===== config.mk =====
export PLATFORM = ihp-sg13g2
export DESIGN_NAME = shared_reg_arbiter
export DESIGN_NICKNAME = d
export VERILOG_FILES = /design/src/rtl/shared_reg_arbiter_pkg.sv /design/src/rtl/shared_reg_arbiter_rr_pick.sv /design/src/rtl/shared_reg_arbiter.sv
export SDC_FILE = /design/constraint.sdc
export NUM_CORES = 1
export LEC_CHECK = 0
export ABC_AREA = 1
export BUFFER_PORTS_ARGS = -buffer_cell sg13g2_buf_2
export CORE_MARGIN = 20
export CORE_UTILIZATION = 53
export DETAILED_ROUTE_END_ITERATION = 10
export HOLD_SLACK_MARGIN = 0.06
export PLACE_DENSITY_LB_ADDON = 0.12
export SETUP_SLACK_MARGIN = 0.1
export SLEW_MARGIN = 0
export SYNTH_ARGS = -nofsm -noshare
export SYNTH_HDL_FRONTEND = slang
export SYNTH_SLANG_ARGS = --single-unit

===== constraint.sdc =====
create_clock -name clk -period 1.8 [get_ports clk]
set_input_delay 0.27 -clock clk [delete_from_list [all_inputs] [get_ports clk]]
set_output_delay 0.27 -clock clk [all_outputs]
set_load 0.02 [all_outputs]

===== src/rtl/shared_reg_arbiter_pkg.sv =====
// Shared types and helpers for the shared-register write arbiter.
// Imported by the arbiter top and its round-robin picker.
package shared_reg_arbiter_pkg;

    typedef enum logic {
        IDLE  = 1'b0,
        GRANT = 1'b1
    } state_t;

    function automatic int id_w(input int n);
        return (n < 2) ? 1 : $clog2(n);
    endfunction

endpackage


===== src/rtl/shared_reg_arbiter_rr_pick.sv =====
// Combinational rotating-priority search: first set req bit
// at or above ptr, wrapping from N-1 back to 0.
module rr_pick
    import shared_reg_arbiter_pkg::*;
#(
    parameter int N  = 4,
    parameter int IW = id_w(N)
) (
    input  logic [N-1:0]  req,
    input  logic [IW-1:0] ptr,
    output logic          any,
    output logic [IW-1:0] win
);

    logic [2*N-1:0] dbl;
    logic [N-1:0]   rot;
    int             off;
    int             idx;

    // Rotate so ptr lands at bit 0; lowest set bit is then the winner.
    always_comb begin
        dbl = {req, req} >> ptr;
        rot = dbl[N-1:0];
        any = 1'b0;
        off = 0;
        for (int i = 0; i < N; i++) begin
            if (!any && rot[i]) begin
                any = 1'b1;
                off = i;
            end
        end
        idx = int'(ptr) + off;
        if (idx >= N) begin
            idx = idx - N;
        end
        win = IW'(idx);
    end

endmodule


===== src/rtl/shared_reg_arbiter.sv =====
// Round-robin write arbiter for one shared W-bit register:
// select in IDLE, commit latched data during the one-cycle GRANT.
module shared_reg_arbiter
    import shared_reg_arbiter_pkg::*;
#(
    parameter int N = 4,
    parameter int W = 8,
    localparam int IW = id_w(N)
) (
    input  logic          clk,
    input  logic          rst,
    input  logic [N-1:0]  req,
    input  logic [N*W-1:0] wdata,
    output logic [N-1:0]  gnt,
    output logic [W-1:0]  q,
    output logic          busy,
    output logic [IW-1:0] last_id
);

    state_t        state;
    state_t        state_n;
    logic [IW-1:0] ptr;
    logic [IW-1:0] sel;
    logic [IW-1:0] win;
    logic [W-1:0]  dlat;
    logic          any;
    logic          load;
    logic          commit;

    rr_pick #(
        .N  (N),
        .IW (IW)
    ) u_pick (
        .req (req),
        .ptr (ptr),
        .any (any),
        .win (win)
    );

    always_ff @(posedge clk) begin
        if (!rst) begin
            state <= IDLE;
        end else begin
            state <= state_n;
        end
    end

    always_comb begin
        state_n = state;
        load    = 1'b0;
        commit  = 1'b0;
        unique case (state)
            IDLE: begin
                if (any) begin
                    load    = 1'b1;
                    state_n = GRANT;
                end
            end
            GRANT: begin
                commit  = 1'b1;
                state_n = IDLE;
            end
            default: state_n = IDLE;
        endcase
    end

    // Data is captured at selection so late wdata edits cannot leak in.
    always_ff @(posedge clk) begin
        if (!rst) begin
            ptr     <= '0;
            sel     <= '0;
            dlat    <= '0;
            q       <= '0;
            gnt     <= '0;
            last_id <= '0;
        end else begin
            gnt <= '0;
            if (load) begin
                sel  <= win;
                dlat <= wdata[int'(win)*W +: W];
                gnt  <= N'(1) << win;
            end
            if (commit) begin
                q       <= dlat;
                last_id <= sel;
                ptr     <= (sel == IW'(N - 1)) ? '0 : sel + IW'(1);
            end
        end
    end

    assign busy = (state == GRANT);

endmodule

==> results of run 1 <==
==> cells in the final DEF, fill, tap and decap left out <==
cell type	netlist	final
nand2_1	72	72
buf_2	2	53
tiehi	1	27
dfrbpq_1	27	26
nand3_1	25	25
a21oi_1	20	20
nand2_2	18	18
nor2b_1	17	17
inv_1	15	16
buf_1	5	16
o21ai_1	11	11
buf_4	0	5
nor2_1	4	4
inv_2	2	2
nor2_2	2	2
inv_8	1	1
inv_4	1	1
xnor2_1	1	1
a221oi_1	1	1
xor2_1	1	1
nor4_1	1	1
dfrbpq_2	0	1
==> flip-flops by register name, indices dropped and copies added, names as in the netlist <==
| name | cells |
|---|---|
| sel | 2 |
| ptr | 2 |
| last_id | 2 |
| dlat | 8 |
| gnt | 4 |
| q | 8 |
| busy | 1 |
==> power breakdown <==
group | switching, mW | internal [mW]
registers | 0.0410 | 0.978
logic | 0.391 | 0.255
clock network | 0.124 | 0.104
==> cell families (layout without fill, tap and decap cells) <==
kind of cell / Yosys count / count (layout) / share of synthesized area, %
xor gates and xnor gates: 2 / 2 / 0.947
DFF: 27 / 27 / 43.1
and+or+nand+nor: 139 / 139 / 37.9
buffers and inverters: 29 / 94 / 8.17
AOI/OAI and AO/OA: 32 / 32 / 9.64
other: 1 / 27 / 0.237
==> final cells by class <==
cell class | count | share of cell area (%)
clock buffer | 5 | 1.91
clock inverter | 1 | 0.143
inverter | 19 | 3.29
multi-input combinational | 173 | 39.0
sequential | 27 | 34.8
tie | 27 | 5.15
timing repair buffer | 69 | 15.7
==> metal layers <==
layer / up-vias / part of all wire, % / GRT usage [%]
Metal1: 909 / - / -
Metal2: 647 / 61 / 19.1
Metal3: 17 / 38 / 8.59
Metal4: 0 / 1.4 / 0
Metal5: - / 0 / 0
==> worst max-delay path: cells and delay by family, from the launching register on <==
kind	cells	cell delay [ns]
DFF	1	0.27
buffers and inverters	3	0.38
and+or+nand+nor	11	0.77
==> how the worst max path moves through the flow <==
stage | from | endpoint | slack [ns] | depth (start not counted)
after floorplan | ptr[0] | dlat[5] | 0.47 | 13
after global placement | req[0] | dlat[7] | 0.23 | 16
after detailed placement | req[2] | dlat[3] | 0.19 | 16
after CTS | ptr[0] | dlat[3] | 0.18 | 15
after global routing | ptr[1] | dlat[3] | 0.09 | 13
final | ptr[1] | dlat[3] | 0.27 | 14
==> through the flow <==
step / util [%] / total power [mW] / setup WS [ns] / area [µm²]
6_report: 69.9 / 1.89 / 0.273 / 3810
5_1_grt: 69.9 / 2.03 / 0.0943 / 3810
4_1_cts: 69.6 / 1.89 / 0.182 / 3790
3_5_place_dp: 68.1 / 1.67 / 0.190 / 3710
3_3_place_gp: 68.1 / 1.65 / 0.226 / 3710
2_1_floorplan: - / 1.51 / 0.474 / 3260
==> what timing repair did <==
item,CTS,global route
setup buffers,0,2
hold buffers,0,0
gates resized for setup,0,2
endpoints found under the setup margin,0,8
==> impl_metrics.json, run 1 <==
{
  "synth_top_area_cell": "dfrbpq_1",
  "seq_area_um2": 1320,
  "syn_inst": 230,
  "slowest_stage": "dfrbpq_1",
  "synth_top_cell_area_share_pct": 43.1,
  "row_count": 19,
  "worstHoldStart": "rst",
  "die-area_um2": 13500,
  "dp.cells": 313,
  "numPortBuffers": 52,
  "timing.hold.ws_ns": 0.264,
  "max_stage_delay_ns": 0.27,
  "drt_iter0_markers": 37,
  "crit_chain": "inv_4 -> nand3_1 -> nand2_1 -> nand2_1 -> nand2_2 -> nand3_1 -> buf_1 -> buf_1 -> nand3_1 -> nand2_1 -> nand2_1 -> nand2_1 -> nor2b_1 -> nor2b_1",
  "synth-seq-area-share_pct": 43.1,
  "grt_antenna_before_repair": 0,
  "fin_crit_ns": 1.53,
  "ir_drop_uv": 5850,
  "power.density_nw_per_um2": 498,
  "n_antenna_cell": 0,
  "metal3_length_um": 2300,
  "gp_congestion": 0.547,
  "clock.fmax_mhz": 655,
  "hold_end": "q[0]",
  "yosys-top-cells-area": "dfrbpq_1, nand2_1, nand3_1",
  "worstPathArrival_ns": 1.62,
  "tritoncts": "built",
  "maxCapViolCount": 0,
  "end_kind": "flop",
  "critPathRequiredTime_ns": 1.89,
  "viasPerCell": 4.90,
  "clock_skew_ns": 0.00435,
  "cts_buffer_depth": 2,
  "reg2regPathDepth": 14,
  "start_kind": "flop",
  "core_area_um2": 5450,
  "hpwl_um": 4980,
  "slew_violations": 0,
  "grt_setup_unrepaired": "yes",
  "post_drt_wl_per_cell_um": 18.9,
  "pin_count": 53,
  "reg2reg_to": "dlat[3]",
  "clk_pin_slew_ns": 0.05,
  "rrSetupSlack_ns": 0.27,
  "tightestPinTransition_ns": 0.201,
  "setup_tns_ns": 0,
  "wl_metal4_um": 84,
  "relSlewSlack_pct": 92.0,
  "hold_path_depth": 3,
  "nets": 360,
  "grt_pass1_vias": 1627,
  "drc": 0,
  "syn_area_per_cell_um2": 13.3,
  "cts_root_buf": "buf_4",
  "vias": 1573,
  "critPathMostFrequentCell": "nand2_1",
  "synth_warnings": 1,
  "stdcell_count": 321,
  "synth_ff_type": "dfrbpq_1",
  "grt_pass1_wl_um": 9900,
  "syn_area_um2": 3070,
  "reg2reg_from": "ptr[1]",
  "hold_path_class": "input pin to flop",
  "fillers": 295,
  "track_usage_pct": 6.57,
  "die_w_um": 116,
  "grt_max_degree": 9,
  "numCtsBuffers": 5,
  "postRouteAntennaNets": 0,
  "drive_gt1_share_pct": 25.9,
  "status": "finished, final reports clean",
  "synth_commonest_cells": "nand2_1, dfrbpq_1, nand3_1",
  "clock_latency_ns": 0.20,
  "post-route-period-util_pct": 84.8,
  "yosysUniqueCellTypes": 21,
  "start_util_pct": 56.3,
  "numClockSinks": 27,
  "synthToLayoutAreaGrowth_pct": 24.1,
  "multiInputGateArea_um2": 1490,
  "htreeDepth": 2,
  "hold_viol": 0,
  "wl_metal2_um": 3690,
  "yosysMostFrequentCell": "nand2_1",
  "critical_path_class": "flop to flop",
  "p_leak_nw": 119,
  "crit_fanout": 8,
  "totalWireLength_um": 6080,
  "ys_ff_latch": 27,
  "setup_viol": 0,
  "drv_fanout": 0,
  "firstDrtPassIters": 4,
  "fp.dieH_um": 116,
  "tap-cell-count": 0,
  "overflow": 0
}
Note: power is estimated with default switching activity, not from simulation.
==> run 2, diff against run 1 <==
==> constraint.sdc (replaced) <==
create_clock -name clk -period 1.6 [get_ports clk]
set_input_delay 0.24 -clock clk [delete_from_list [all_inputs] [get_ports clk]]
set_output_delay 0.24 -clock clk [all_outputs]
set_load 0.02 [all_outputs]
==> run 2 against run 1 <==
  * Count of clock-buffer cells in the layout is the same
  * Final area grew 9.3%
  * Hold slack lost 0.016 ns
  * Clock power grew 11%
  * Sequential share of layout area shrank 2.9 points
  * Sequential power grew 13%
  * Global-route usage grew 0.060 points
  * Fmax grew 7.5%
==> impl_metrics.json, run 2 (same netlist as run 1, synthesis figures left out) <==
{
  "status": "finished, final reports clean",
  "post-route-period-util_pct": 88.7,
  "htreeDepth": 2,
  "postRouteAntennaNets": 0,
  "viasPerCell": 5.11,
  "drt_iter0_markers": 91,
  "cts_root_buf": "buf_4",
  "power.total_mw": 2.37,
  "multiInputGateArea_um2": 1630,
  "pin_count": 53,
  "slew_violations": 0,
  "nets": 373,
  "combPwrFrac_pct": 40.9,
  "vias": 1708,
  "switching_share_pct": 30.3,
  "seq_area_um2": 1330,
  "setup_viol": 0,
  "p_seq_share_pct": 48.3,
  "n_antenna_cell": 0,
  "start_kind": "flop",
  "switchingPower_mw": 0.718,
  "numClockSinks": 27,
  "hpwl_um": 4920,
  "clock_latency_ns": 0.19,
  "fp.dieH_um": 116,
  "metal3_length_um": 2440,
  "clock_skew_ns": 0.00315,
  "start_util_pct": 56.3,
  "critPathRequiredTime_ns": 1.67,
  "crit_fanout": 8,
  "fin_crit_ns": 1.42,
  "relSlewSlack_pct": 94.0,
  "grt_max_degree": 9,
  "hold_viol": 0,
  "wl_metal2_um": 3920,
  "ir_drop_uv": 6950,
  "drv_fanout": 0,
  "tritoncts": "built",
  "end_kind": "flop",
  "grt_pass1_vias": 1695,
  "grt_pass1_wl_um": 10300,
  "p_leak_nw": 104,
  "worstPathArrival_ns": 1.49,
  "tap-cell-count": 0,
  "power.share.clock_pct": 10.7,
  "wl_metal4_um": 155,
  "die-area_um2": 13500,
  "numPortBuffers": 52,
  "clock.fmax_mhz": 704,
  "hold_buffers": 0,
  "gp_congestion": 0.544,
  "clk_pin_slew_ns": 0.05,
  "die_w_um": 116,
  "layout_common_cells": "nand2_2, buf_2, nand2_1, tiehi",
  "crit_family": "simple AND/OR/NAND/NOR gates",
  "totalWireLength_um": 6510,
  "grt_setup_unrepaired": "yes",
  "timing.hold.ws_ns": 0.248,
  "critical_path_class": "flop to flop",
  "row_count": 19,
  "reg_top3": "dlat (8), q (8), gnt (4)",
  "path_buf_inv": 4,
  "slowest_stage": "dfrbpq_2",
  "drc": 0,
  "hold_path_class": "input pin to flop",
  "core_area_um2": 5450,
  "power.density_nw_per_um2": 570,
  "track_usage_pct": 6.63,
  "numCtsBuffers": 5,
  "setup_tns_ns": 0,
  "firstDrtPassIters": 4,
  "critPathMostFrequentCell": "nand2_2",
  "max_stage_delay_ns": 0.26,
  "grt_antenna_before_repair": 0,
  "tightestPinTransition_ns": 0.151,
  "intPower_mw": 1.65,
  "maxCapViolCount": 0,
  "fillers": 270,
  "cts_buffer_depth": 2,
  "crit_chain": "inv_8 -> nand2_2 -> nand2_2 -> nand2_2 -> nand2_2 -> nand2_2 -> nand2_2 -> nand3_1 -> buf_4 -> buf_2 -> xor2_1 -> buf_8 -> nand2_1 -> nand2_1 -> nor2b_1 -> nor2b_1",
  "overflow": 0,
  "mostFrequentLayoutCell": "nand2_2",
  "post_drt_wl_per_cell_um": 19.5,
  "synthToLayoutAreaGrowth_pct": 35.7,
  "drive_gt1_share_pct": 39.8
}
[run 2: changes by cell type in the layout (fill, tap and decap cells not counted)]
cell / change
buf_8: +6
buf_4: +2
nand2_1: -39
dfrbpq_1: -1
buf_2: +2
nand2_2: +39
dfrbpq_2: +1
buf_1: +3
[run 2: what timing repair did]
| action | in CTS | in global routing |
|---|---|---|
| hold endpoints to repair | 0 | 0 |
| setup endpoints to repair | 8 | 8 |
| pin swaps | 0 | 15 |
| gates resized for setup | 1 | 54 |
| setup buffers | 2 | 11 |
[run 2: cell type report]
type / count / area share (%)
inverter: 19 / 3.01
tie: 27 / 4.71
clock buffer: 5 / 1.74
multi-input combinational: 173 / 39.1
clock inverter: 1 / 0.131
timing repair buffer: 82 / 19.4
sequential: 27 / 31.9
[run 2: worst min-delay path: stages]
cell and delay [ns]:
buf_2 0.09, o21ai_1 0.05, a21oi_1 0.03
[run 2: metal layers]
layer	track usage [%]	share of wire, %
Metal2	19.1	60
Metal3	8.83	37
Metal4	0	2.4
Metal5	0	0
[run 2: path summary, 6_finish.rpt]
kind / slack (ns) / startpoint / to / cells past startpoint
setup / recovery: 0.18 / ptr[0] / dlat[1] / 16
hold / removal: 0.25 / rst / sel[0] / 3
setup reg to reg: 0.18 / ptr[0] / dlat[1] / 16
hold reg to reg: 0.30 / dlat[6] / q[6] / 2
[run 2: power groups by stage]
| stage | Clock, mW | Sequential, mW | Combinational [mW] |
|---|---|---|---|
| final | 0.255 | 1.15 | 0.970 |
| after global routing | 0.285 | 1.15 | 1.08 |
| after CTS | 0.262 | 1.14 | 0.755 |
| after detailed placement | 0 | 1.16 | 0.747 |
| after global placement | 0 | 1.15 | 0.735 |
| after floorplan | 0 | 1.18 | 0.523 |
[run 2: stage by stage]
stage	std cells	util, %	area, µm²	setup WS [ns]
2_1_floorplan	256	-	3260	0.274
3_3_place_gp	315	68.8	3750	0.106
3_5_place_dp	315	68.8	3750	0.0443
4_1_cts	323	70.7	3850	0.127
5_1_grt	334	76.4	4160	0.0627
6_report	334	76.4	4160	0.180
